===== config.mk =====
export PLATFORM = ihp-sg13g2
export DESIGN_NAME = sfq_pulse_logger
export DESIGN_NICKNAME = d
export VERILOG_FILES = /design/src/rtl/sfq_pulse_logger.sv
export SDC_FILE = /design/constraint.sdc
export NUM_CORES = 1
export LEC_CHECK = 0
export BUFFER_PORTS_ARGS = -buffer_cell sg13g2_buf_2
export CORE_UTILIZATION = 55
export CTS_CLUSTER_SIZE = 6
export DETAILED_ROUTE_END_ITERATION = 6
export PLACE_DENSITY_LB_ADDON = 0.15
export SLEW_MARGIN = 40
export SYNTH_ARGS = -nofsm -noshare
export SYNTH_HDL_FRONTEND = slang
export SYNTH_SLANG_ARGS = --single-unit

===== constraint.sdc =====
create_clock -name clk -period 1.4 [get_ports clk]
set_input_delay 0.07 -clock clk [delete_from_list [all_inputs] [get_ports clk]]
set_output_delay 0.07 -clock clk [all_outputs]
set_load 0.1 [all_outputs]

===== src/rtl/sfq_pulse_logger.sv =====
// ============================================================================
// sfq_pulse_logger
// ----------------------------------------------------------------------------
// Capture stage for the toggle-encoded output of the DSFQ AND cell. Every
// level transition on q_in is one SFQ pulse. The line is synchronised and
// edge-detected, each detected pulse is stamped with a free-running cycle
// counter, and the stamps are buffered in a FIFO that is read out over a
// valid/ready port. Pulse and overflow statistics are kept alongside.
//
// Parameters:
//   TS_W   timestamp counter width (wraps modulo 2^TS_W)
//   DEPTH  FIFO entries, power of two, >= 2
//   CNT_W  width of the saturating statistics counters
//
// Ports:
//   clk        in   single clock, all state on the rising edge
//   rst        in   asynchronous active-high reset
//   q_in       in   toggle-encoded pulse line, asynchronous to clk
//   out_ready  in   consumer accepts the head entry
//   out_valid  out  FIFO non-empty (registered)
//   out_ts     out  head-entry timestamp, holds last-read value when empty
//   pulse_cnt  out  detected pulses, saturating, dropped pulses included
//   ovf        out  sticky, set when any pulse is dropped
//   drop_cnt   out  dropped pulses, saturating
//
// Build option:
//   SFQ_LOG_DROP_CNT_EN  when defined, drop_cnt is a live saturating counter;
//                        otherwise the counter is omitted and drop_cnt is 0.
// ============================================================================
module sfq_pulse_logger #(
   parameter int TS_W  = 16,
   parameter int DEPTH = 8,
   parameter int CNT_W = 8
) (
   input  logic             clk,
   input  logic             rst,
   input  logic             q_in,
   input  logic             out_ready,
   output logic             out_valid,
   output logic [TS_W-1:0]  out_ts,
   output logic [CNT_W-1:0] pulse_cnt,
   output logic             ovf,
   output logic [CNT_W-1:0] drop_cnt
);

   localparam int AW = $clog2(DEPTH);
   localparam int PW = AW + 1;

   typedef enum logic {
      ARM,
      RUN
   } state_e;

   // Synchroniser and edge-detect registers
   logic             syncS1_q;
   logic             syncS2_q;
   logic             prev_q;

   // Arming FSM
   state_e           state_q;
   logic [1:0]       armCnt_q;

   // Free-running timestamp
   logic [TS_W-1:0]  ts_q;

   // FIFO storage and pointers (extra MSB separates full from empty)
   logic [TS_W-1:0]  mem_q [DEPTH];
   logic [PW-1:0]    wrPtr_q;
   logic [PW-1:0]    wrPtr_d;
   logic [PW-1:0]    rdPtr_q;
   logic [PW-1:0]    rdPtr_d;

   // Registered outputs
   logic             outValid_q;
   logic             outValid_d;
   logic [TS_W-1:0]  outTs_q;
   logic [TS_W-1:0]  outTs_d;
   logic [CNT_W-1:0] pulseCnt_q;
   logic             ovf_q;

   // Per-cycle control
   logic             det;
   logic             pushReq;
   logic             fifoFull;
   logic             pop;
   logic             push;
   logic             drop;

   // Two-flop synchroniser followed by a delayed copy. A change between s2
   // and prev means exactly one toggle crossed the synchroniser this cycle.
   always_ff @(posedge clk or posedge rst) begin
      if (rst) begin
         syncS1_q <= 1'b0;
         syncS2_q <= 1'b0;
         prev_q   <= 1'b0;
      end else begin
         syncS1_q <= q_in;
         syncS2_q <= syncS1_q;
         prev_q   <= syncS2_q;
      end
   end

   // Arming FSM. The counter walks 0,1,2 and the third edge after reset
   // release moves to RUN; this masks the spurious transition seen when q_in
   // is already high at release. RUN is only left through reset.
   always_ff @(posedge clk or posedge rst) begin
      if (rst) begin
         state_q  <= ARM;
         armCnt_q <= 2'd0;
      end else begin
         case (state_q)
            ARM: begin
               if (armCnt_q == 2'd2) begin
                  state_q <= RUN;
               end else begin
                  armCnt_q <= armCnt_q + 2'd1;
               end
            end
            RUN: begin
               state_q <= RUN;
            end
            default: begin
               state_q  <= ARM;
               armCnt_q <= 2'd0;
            end
         endcase
      end
   end

   // Timestamp counter runs from reset, including while arming, and wraps
   // silently.
   always_ff @(posedge clk or posedge rst) begin
      if (rst) begin
         ts_q <= '0;
      end else begin
         ts_q <= ts_q + TS_W'(1);
      end
   end

   // Detection, FIFO status and the push/pop/drop decision. A pop frees a
   // slot in the same cycle, so a push into a full FIFO is accepted when the
   // consumer reads at the same edge.
   always_comb begin
      det      = syncS2_q ^ prev_q;
      pushReq  = det && (state_q == RUN);
      fifoFull = (wrPtr_q[AW] != rdPtr_q[AW]) &&
                 (wrPtr_q[AW-1:0] == rdPtr_q[AW-1:0]);
      pop      = outValid_q && out_ready;
      push     = pushReq && (!fifoFull || pop);
      drop     = pushReq && fifoFull && !pop;
   end

   // Next pointers and next registered head. There is no bypass, so the
   // outputs always describe the FIFO contents after the edge. When the new
   // head slot is the one being written this cycle, its value is the current
   // timestamp rather than the stale memory contents. When the FIFO ends up
   // empty, out_ts keeps the last value it showed.
   always_comb begin
      wrPtr_d    = wrPtr_q + (push ? PW'(1) : PW'(0));
      rdPtr_d    = rdPtr_q + (pop  ? PW'(1) : PW'(0));
      outValid_d = (wrPtr_d != rdPtr_d);
      outTs_d    = outTs_q;
      if (outValid_d) begin
         if (push && (wrPtr_q[AW-1:0] == rdPtr_d[AW-1:0])) begin
            outTs_d = ts_q;
         end else begin
            outTs_d = mem_q[rdPtr_d[AW-1:0]];
         end
      end
   end

   // FIFO storage carries no reset: contents are only observed through the
   // pointers, which are cleared.
   always_ff @(posedge clk) begin
      if (push) begin
         mem_q[wrPtr_q[AW-1:0]] <= ts_q;
      end
   end

   // Pointers and the registered read port
   always_ff @(posedge clk or posedge rst) begin
      if (rst) begin
         wrPtr_q    <= '0;
         rdPtr_q    <= '0;
         outValid_q <= 1'b0;
         outTs_q    <= '0;
      end else begin
         wrPtr_q    <= wrPtr_d;
         rdPtr_q    <= rdPtr_d;
         outValid_q <= outValid_d;
         outTs_q    <= outTs_d;
      end
   end

   // Statistics: every detected pulse in RUN counts, whether stored or not.
   // The overflow flag is sticky until reset.
   always_ff @(posedge clk or posedge rst) begin
      if (rst) begin
         pulseCnt_q <= '0;
         ovf_q      <= 1'b0;
      end else begin
         if (pushReq && (pulseCnt_q != {CNT_W{1'b1}})) begin
            pulseCnt_q <= pulseCnt_q + CNT_W'(1);
         end
         if (drop) begin
            ovf_q <= 1'b1;
         end
      end
   end

`ifdef SFQ_LOG_DROP_CNT_EN
   logic [CNT_W-1:0] dropCnt_q;

   // Saturating count of pulses lost to a full FIFO
   always_ff @(posedge clk or posedge rst) begin
      if (rst) begin
         dropCnt_q <= '0;
      end else if (drop && (dropCnt_q != {CNT_W{1'b1}})) begin
         dropCnt_q <= dropCnt_q + CNT_W'(1);
      end
   end

   assign drop_cnt = dropCnt_q;
`else
   assign drop_cnt = '0;
`endif

   assign out_valid = outValid_q;
   assign out_ts    = outTs_q;
   assign pulse_cnt = pulseCnt_q;
   assign ovf       = ovf_q;

endmodule


===== ihp-sg13g2_excerpts/config.mk =====
# Some lines of ihp-sg13g2/config.mk
# A value set with ?= is a default, which the design's own settings replace.
export DONT_USE_CELLS += \
sg13g2_lgcp_1 \
sg13g2_sighold \
sg13g2_slgcp_1 \
sg13g2_dfrbp_2
export IO_PLACER_V ?= Metal2
export IO_PLACER_H ?= Metal3
export MIN_ROUTING_LAYER    ?= Metal2
export MAX_ROUTING_LAYER    ?= Metal5

===== ihp-sg13g2_excerpts/tech.lef =====
# Some lines of ihp-sg13g2/lef/sg13g2_tech.lef
LAYER Metal2
  TYPE ROUTING ;
  DIRECTION VERTICAL ;
  PITCH 0.48 ;
  WIDTH 0.20 ;
END Metal2
LAYER Metal3
  TYPE ROUTING ;
  DIRECTION HORIZONTAL ;
  PITCH 0.42 ;
  WIDTH 0.20 ;
END Metal3
LAYER Metal4
  TYPE ROUTING ;
  DIRECTION VERTICAL ;
  PITCH 0.48 ;
  WIDTH 0.20 ;
END Metal4
LAYER Metal5
  TYPE ROUTING ;
  DIRECTION HORIZONTAL ;
  PITCH 0.42 ;
  WIDTH 0.20 ;
END Metal5
# Some lines of ihp-sg13g2/lef/sg13g2_stdcell.lef
SITE CoreSite
  CLASS CORE ;
  SIZE 0.48 BY 3.78 ;
END CoreSite

===== ihp-sg13g2_excerpts/setRC.tcl =====
# Some lines of ihp-sg13g2/setRC.tcl
# Resistance in kohm and capacitance in pF, per um of wire. Final timing uses extracted values instead.
set_layer_rc -layer Metal2 -resistance 2.53519E-03 -capacitance 1.69121E-04
set_layer_rc -layer Metal3 -resistance 1.54329E-03 -capacitance 1.82832E-04
set_layer_rc -layer Metal4 -resistance 6.31424E-04 -capacitance 1.66454E-04
set_layer_rc -layer Metal5 -resistance 6.84051E-04 -capacitance 8.57431E-05
set_wire_rc -signal -resistance 2.07259E-03 -capacitance 1.73072E-04
set_wire_rc -clock -resistance 2.48603E-03 -capacitance 1.44812E-04

===== ihp-sg13g2_excerpts/cells.lib =====
/* Parts of the Liberty data used for synthesis and timing (excerpt, values as in the source). It
   holds, for a selection of cell families, the type with the most instances after synthesis. Some
   cells of the worst setup path after layout are included. Delay tables are given for some arcs of
   that path. Of an arc's conditions, only those that set its delay on the path are kept. Other
   cells, attributes and tables are omitted. */
/* ihp-sg13g2/lib/sg13g2_stdcell_typ_1p20V_25C.lib */
library (sg13g2_stdcell_typ_1p20V_25C) {
  delay_model : table_lookup;
  capacitive_load_unit (1,pf);
  leakage_power_unit : "1pW";
  time_unit : "1ns";
  voltage_unit : "1V";
  nom_temperature : 25;
  nom_voltage : 1.2;
  operating_conditions (sg13g2_stdcell_typ_1p20V_25C) {
    process : 1;
    temperature : 25;
    voltage : 1.2;
  }
  lu_table_template (TIMING_DELAY_7x7ds1) {
    variable_1 : input_net_transition;
    variable_2 : total_output_net_capacitance;
  }
  cell (sg13g2_a221oi_1) {
    area : 14.5152;
    pin (Y) {
      direction : "output";
      function : "!((A1*A2)+(B1*B2)+C1)";
      timing () {
        related_pin : "C1";
        timing_sense : negative_unate;
        timing_type : combinational;
        when : "(!A1 * !A2 * B1 * !B2)";
        cell_rise (TIMING_DELAY_7x7ds1) {
          index_1 ("0.0186, 0.0966, 0.174, 0.3294, 0.6408, 1.263, 2.5074");
          index_2 ("0.001, 0.0234, 0.039, 0.0648, 0.108, 0.18, 0.3");
          values ( \
            "0.0608354, 0.227885, 0.341697, 0.529318, 0.843513, 1.36626, 2.23792", \
            "0.0892334, 0.26018, 0.37449, 0.563122, 0.87719, 1.40026, 2.27207", \
            "0.109292, 0.292247, 0.406441, 0.594483, 0.909389, 1.43285, 2.30499", \
            "0.137198, 0.353747, 0.473468, 0.66322, 0.977477, 1.50082, 2.3732", \
            "0.175883, 0.451569, 0.591102, 0.796462, 1.11776, 1.64131, 2.51338", \
            "0.228116, 0.588272, 0.763505, 1.01112, 1.37087, 1.91693, 2.78838", \
            "0.29925, 0.771963, 1.00366, 1.3207, 1.76815, 2.39893, 3.33436" \
          );
        }
      }
    }
    pin (A1) {
      direction : "input";
      capacitance : 0.00296655;
    }
    pin (A2) {
      direction : "input";
      capacitance : 0.00300247;
    }
    pin (B1) {
      direction : "input";
      capacitance : 0.00292453;
    }
    pin (B2) {
      direction : "input";
      capacitance : 0.00302059;
    }
    pin (C1) {
      direction : "input";
      capacitance : 0.0028559;
    }
  }
  cell (sg13g2_buf_1) {
    area : 7.2576;
    cell_leakage_power : 110.317;
    pin (X) {
      direction : "output";
      function : "A";
    }
    pin (A) {
      direction : "input";
      capacitance : 0.00226339;
    }
  }
  cell (sg13g2_buf_8) {
    area : 23.5872;
    pin (X) {
      direction : "output";
      function : "A";
      timing () {
        related_pin : "A";
        timing_sense : positive_unate;
        timing_type : combinational;
        cell_fall (TIMING_DELAY_7x7ds1) {
          index_1 ("0.0186, 0.0966, 0.174, 0.3294, 0.6408, 1.263, 2.5074");
          index_2 ("0.001, 0.1872, 0.312, 0.5184, 0.864, 1.44, 2.4");
          values ( \
            "0.0630408, 0.128584, 0.164302, 0.222447, 0.319423, 0.480942, 0.749679", \
            "0.100198, 0.166951, 0.202729, 0.260967, 0.357986, 0.519298, 0.787991", \
            "0.124937, 0.193854, 0.229647, 0.287936, 0.384826, 0.546217, 0.814808", \
            "0.160674, 0.234479, 0.270332, 0.328381, 0.425315, 0.58644, 0.855168", \
            "0.209615, 0.292884, 0.329405, 0.386781, 0.483137, 0.643491, 0.912004", \
            "0.270826, 0.368124, 0.405768, 0.465241, 0.5607, 0.720198, 0.98756", \
            "0.347584, 0.465706, 0.509064, 0.569767, 0.666411, 0.82741, 1.09411" \
          );
        }
      }
    }
    pin (A) {
      direction : "input";
      capacitance : 0.00856578;
    }
  }
  cell (sg13g2_dfrbpq_1) {
    area : 48.9888;
    cell_leakage_power : 510.516;
    pin (Q) {
      direction : "output";
      function : "IQ";
    }
    pin (CLK) {
      direction : "input";
      capacitance : 0.00276968;
    }
    pin (D) {
      direction : "input";
      capacitance : 0.00141962;
    }
    pin (RESET_B) {
      direction : "input";
      capacitance : 0.00508666;
    }
    ff (IQ,IQN) {
      clear : "RESET_B'";
      clocked_on : "CLK";
      next_state : "D";
    }
  }
  cell (sg13g2_dfrbpq_2) {
    area : 50.8032;
    pin (Q) {
      direction : "output";
      function : "IQ";
      timing () {
        related_pin : "CLK";
        timing_sense : non_unate;
        timing_type : rising_edge;
        cell_rise (TIMING_DELAY_7x7ds1) {
          index_1 ("0.0186, 0.0966, 0.174, 0.3294, 0.6408, 1.263, 2.5074");
          index_2 ("0.001, 0.0468, 0.078, 0.1296, 0.216, 0.36, 0.6");
          values ( \
            "0.167479, 0.239245, 0.282804, 0.354412, 0.474129, 0.673521, 1.006", \
            "0.205028, 0.276785, 0.320311, 0.392013, 0.511729, 0.711206, 1.04357", \
            "0.230715, 0.302456, 0.345941, 0.417511, 0.537241, 0.736556, 1.0695", \
            "0.269105, 0.340814, 0.384362, 0.455974, 0.575667, 0.774967, 1.10725", \
            "0.3243, 0.396061, 0.439583, 0.511148, 0.630938, 0.830225, 1.16242", \
            "0.400433, 0.47233, 0.515871, 0.587529, 0.707205, 0.906748, 1.23883", \
            "0.502744, 0.575123, 0.618683, 0.690349, 0.810033, 1.00941, 1.34157" \
          );
        }
      }
    }
    pin (CLK) {
      direction : "input";
      capacitance : 0.00277906;
    }
    pin (D) {
      direction : "input";
      capacitance : 0.00142328;
    }
    pin (RESET_B) {
      direction : "input";
      capacitance : 0.00513072;
    }
    ff (IQ,IQN) {
      clear : "RESET_B'";
      clocked_on : "CLK";
      next_state : "D";
    }
  }
  cell (sg13g2_mux2_1) {
    area : 18.144;
    cell_leakage_power : 246.339;
    pin (X) {
      direction : "output";
      function : "(!S*A0)+(S*A1)";
    }
    pin (A0) {
      direction : "input";
      capacitance : 0.00278055;
    }
    pin (A1) {
      direction : "input";
      capacitance : 0.00288461;
    }
    pin (S) {
      direction : "input";
      capacitance : 0.00505031;
    }
  }
  cell (sg13g2_nor3_1) {
    area : 9.072;
    cell_leakage_power : 95.0841;
    pin (Y) {
      direction : "output";
      function : "!(A+B+C)";
    }
    pin (A) {
      direction : "input";
      capacitance : 0.00301098;
    }
    pin (B) {
      direction : "input";
      capacitance : 0.00302226;
    }
    pin (C) {
      direction : "input";
      capacitance : 0.00289876;
    }
  }
  cell (sg13g2_o21ai_1) {
    area : 9.072;
    cell_leakage_power : 126.64;
    pin (Y) {
      direction : "output";
      function : "!((A1+A2)*B1)";
    }
    pin (A1) {
      direction : "input";
      capacitance : 0.00337155;
    }
    pin (A2) {
      direction : "input";
      capacitance : 0.0033406;
    }
    pin (B1) {
      direction : "input";
      capacitance : 0.00320963;
    }
  }
}

Cells and area after synthesis, for the excerpt's cell types:

Instances and area
* dfrbpq_1: number 184, total area 9013.9 um^2
* mux2_1: number 152, total area 2757.9 um^2
* o21ai_1: number 87, total area 789.3 um^2
* nor3_1: number 59, total area 535.2 um^2
* buf_1: number 53, total area 384.7 um^2
* buf_8: number 8, total area 188.7 um^2
* a221oi_1: number 3, total area 43.5 um^2
* other types (30): number 259, total area 2541.9 um^2
* total: number 805, total area 16255.2 um^2

Cell delays on the worst setup path of the routed design:

With extracted wires. A load is pins plus wire; the timer also models wire resistance, so a delay can differ from the table's value at that load.

* kind: register -> register
* clock arrival at the launching flip-flop: 0.3749 ns

Arcs
* dfrbpq_2: timing arc CLK to Q, transitions rise to rise, input wire delay 0.0000 ns, input transition 0.0303 ns, load capacitance 0.0185 pF, arc delay 0.2004 ns, arrival at the output 0.5753 ns
* xnor2_1: timing arc A to Y, transitions rise to rise, input wire delay 0.0002 ns, input transition 0.0501 ns, load capacitance 0.0205 pF, arc delay 0.1820 ns, arrival at the output 0.7575 ns
* buf_2: timing arc A to X, transitions rise to rise, input wire delay 0.0002 ns, input transition 0.1929 ns, load capacitance 0.0162 pF, arc delay 0.1462 ns, arrival at the output 0.9038 ns
* nor3_2: timing arc C to Y, transitions rise to fall, input wire delay 0.0004 ns, input transition 0.0491 ns, load capacitance 0.0151 pF, arc delay 0.0495 ns, arrival at the output 0.9537 ns
* a221oi_1: timing arc C1 to Y, transitions fall to rise, input wire delay 0.0004 ns, input transition 0.0709 ns, load capacitance 0.0124 pF, arc delay 0.1662 ns, arrival at the output 1.1203 ns
* nor4_2: timing arc D to Y, transitions rise to fall, input wire delay 0.0003 ns, input transition 0.2147 ns, load capacitance 0.0080 pF, arc delay 0.0801 ns, arrival at the output 1.2006 ns
* buf_2: timing arc A to X, transitions fall to fall, input wire delay 0.0001 ns, input transition 0.0560 ns, load capacitance 0.0188 pF, arc delay 0.1023 ns, arrival at the output 1.3030 ns
* buf_8: timing arc A to X, transitions fall to fall, input wire delay 0.0005 ns, input transition 0.0414 ns, load capacitance 0.0490 pF, arc delay 0.0905 ns, arrival at the output 1.3940 ns
* buf_8: timing arc A to X, transitions fall to fall, input wire delay 0.0008 ns, input transition 0.0333 ns, load capacitance 0.0122 pF, arc delay 0.0740 ns, arrival at the output 1.4688 ns
* or2_1: timing arc B to X, transitions fall to fall, input wire delay 0.0001 ns, input transition 0.0206 ns, load capacitance 0.0069 pF, arc delay 0.1040 ns, arrival at the output 1.5729 ns
* o21ai_1: timing arc A2 to Y, transitions fall to rise, input wire delay 0.0001 ns, input transition 0.0380 ns, load capacitance 0.0144 pF, arc delay 0.1607 ns, arrival at the output 1.7336 ns
* mux2_1: timing arc A1 to X, transitions rise to rise, input wire delay 0.0003 ns, input transition 0.1711 ns, load capacitance 0.0022 pF, arc delay 0.1322 ns, arrival at the output 1.8661 ns

* arrival: 1.8662 ns
* required time: 1.6534 ns
* path slack: -0.2127 ns

==> impl_metrics.py <==
metrics = {
    "power_and_ir_drop": {
        "p_int_mw": 16.1,
        "vdd_drop_max_mv": 10.1,
        "clockPowerShare_pct": 22.3,
        "p_seq_share_pct": 40.4,
        "sw_frac_of_total_pct": 29.2,
        "combPwrFrac_pct": 37.3,
        "leakage_nw": 692,
        "power.switching_mw": 6.67,
        "p_per_area_nw_per_um2": 1100,
    },
    "critical_path": {
        "start_kind": "register",
        "end_kind": "register",
        "cp_max_fo": 8,
        "path_class": "register to register",
        "critPathRequiredTime_ps": 1650,
        "worst-endpoint-arrival_ps": 1870,
    },
    "synth": {
        "syn_inst": 805,
        "ys_ff_latch": 184,
        "syn_area_um2": 16300,
        "yosysWarnings": 1,
        "synth_top_area_share_pct": 55.5,
        "yosysSeqAreaShare_pct": 55.5,
        "syn_avg_cell_area_um2": 20.2,
        "synth_flop_cell": "dfrbpq_1",
        "synth.area.top_cells": "dfrbpq_1 55%, mux2_1 17%, o21ai_1 4.9%",
        "synth.distinct_cells": 37,
        "yosysTopAreaCell": "dfrbpq_1",
    },
    "timing": {
        "final.setup_skew_ps": 5.78,
        "finalHoldViolations": 0,
        "clock.fmax_mhz": 620,
        "slew_viol_final": 0,
        "worst_pin_slew_ps": 244,
        "rsz0062_at_grt": "true",
        "worst_slack_ps": -213,
        "drv_fanout": 1,
        "slew_headroom_pct": 90.3,
        "period_minus_slack_ps": 1610,
        "setup_viol": 128,
        "fin_crit_sh_pct": 115,
        "fin_setup_tns_ps": -17100,
        "whs_ps": 81.0,
    },
    "drt": {
        "via_per_inst": 5.98,
        "wirelength_mm": 31.6,
        "metal3_length_mm": 12.7,
        "drc": 0,
        "wl_per_cell_um": 27.6,
        "drtPass1Iterations": 4,
        "metal2Wirelength_mm": 17.5,
        "drtIter0Drc": 457,
        "route.metal4.wl_mm": 1.41,
        "ant_nets": 0,
        "vias": 6831,
    },
    "finish": {
        "area_growth_pct": 27.9,
        "final_nets": 1139,
        "diodes": 0,
        "layout-drive-gt1-share_pct": 17.1,
    },
    "clock_tree": {
        "clk_latency_ps": 370,
        "root_buffer": "buf_8",
        "numCtsBuffers": 49,
        "clk_path_buf_depth": 3,
        "tritoncts": "built",
        "clk_pin_slew_ps": 30,
        "cts.sinks": 184,
        "cts_max_level": 5,
    },
    "place": {
        "io_buffers": 29,
        "pre_cts_ws_ps": -205,
        "dp.final_hpwl_mm": 22.1,
        "gp_congestion": 0.461,
    },
    "grt": {
        "antenna_found_initial": 0,
        "overflow": 0,
        "groute.usage.overall_pct": 9.82,
        "grt_pass1_wl_mm": 48.6,
        "grt_max_degree": 17,
        "grt_pass1_vias": 7096,
    },
    "worst_hold_path": {
        "hold_path_class": "input pin to async pin",
    },
    "die": {
        "rows": 45,
        "tapCellCount": 0,
        "ios": 38,
        "floorplan.initialDensity_pct": 55.8,
        "core-area_um2": 29100,
        "die_w_um": 207,
        "die_height_um": 207,
        "dieArea_um2": 42800,
    },
    "run_status": {
        "violations": "max-fanout violations, negative setup slack",
        "outcome": "complete, but fails checks",
    },
    "run": {
        "cap_viol_max_count": 0,
    },
}
final timing paths:
kind	from	to	slack, ps	cells past startpoint
worst max-delay path	rdPtr_q[1]	out_ts[8]	-210	11
worst min-delay path	rst	out_ts[1]	80	2
worst min register to register	syncS1_q	syncS2_q	190	0
min in group clk	out_ready	rdPtr_q[3]	130	5
max in group asynchronous	rst	ts_q[7]	960	4
worst max register to register	rdPtr_q[1]	out_ts[8]	-210	11
routing by layer:
metal | GRT usage, % | part of all wire, %
Metal5 | 0 | 0.019
Metal4 | 0.520 | 4.5
Metal3 | 14.7 | 40
Metal2 | 25.2 | 55
area by class of cell:
type | count | area, um2
timing repair buffer | 225 | 2710
clock inverter | 8 | 43.5
multi-input combinational | 524 | 6420
tie | 136 | 987
clock buffer | 51 | 1520
inverter | 15 | 87.1
sequential | 184 | 9030
fill | 1250 | 8360
flip-flops by register name, indices dropped and copies added (netlist names):
| signal | count |
|---|---|
| syncS2_q | 1 |
| state_q | 1 |
| ovf | 1 |
| syncS1_q | 1 |
| armCnt_q | 2 |
| rdPtr_q | 4 |
| ts_q | 16 |
| wrPtr_q | 4 |
| out_valid | 1 |
| out_ts | 16 |
| pulse_cnt | 8 |
| mem_q | 128 |
| prev_q | 1 |
stage by stage:
stage | cell area [um2] | total power, mW | instances | util [%]
floorplan | 17300 | 14.7 | 939 | -
CTS | 20500 | 22.5 | 1142 | 70.5
global route | 20800 | 23.7 | 1143 | 71.3
global placement | 18300 | 16.7 | 1041 | 62.9
detailed placement | 18300 | 16.9 | 1041 | 62.9
finish | 20800 | 22.8 | 1143 | 71.3
power by group through the flow:
stage               sequential (mW)  combinational [mW]  clock, mW
detailed placement             9.25                7.64          0
global route                   9.29                9.08       5.36
floorplan                      10.2                4.53          0
CTS                            9.20                8.17       5.12
finish                         9.22                8.50       5.09
global placement               9.21                7.47          0
critical path: stages (launching register included):
cell,delay [ps]
dfrbpq_2,200
xnor2_1,180
buf_2,150
nor3_2,50
a221oi_1,170
nor4_2,80
buf_2,100
buf_8,90
buf_8,70
or2_1,100
o21ai_1,160
mux2_1,130
cell usage in the layout, fill, tap and decap left out, drive strengths merged, types with 20 or more instances in the layout:
cell,n
buf,275
dfrbpq,184
mux2,152
tiehi,128
o21ai,87
nor3,60
nand2,40
nor2,29
xnor2,26
nand3,23
inv,23
and2,20
cell usage after synthesis, drive strengths merged (2+ instances only):
cell	instances
a21o	5
a21oi	19
a221oi	3
and2	20
and3	2
buf	80
dfrbpq	184
inv	15
mux2	152
nand2	40
nand2b	17
nand3	23
nand4	8
nor2	29
nor3	60
nor4	3
o21ai	87
or2	14
xnor2	26
xor2	12
cell families after synthesis:
logic type | count (synthesis) | synth area share [%]
other | 2 | 0.0893
AND/OR/NAND/NOR | 218 | 11.7
XOR/XNOR | 38 | 3.39
flip-flops | 184 | 55.5
buffers and inverters | 95 | 5.41
AO/OA/AOI/OAI | 115 | 6.71
multiplexers | 153 | 17.2
timing repair:
action | in CTS | in global routing
gates resized for setup | 48 | 37
pin swaps | 19 | 10
endpoints found under the setup margin | 137 | 141
setup buffers | 43 | 10
hold endpoints to repair | 1 | 0
hold buffers | 1 | 0
No activity file was read; power rests on OpenSTA's default activity.
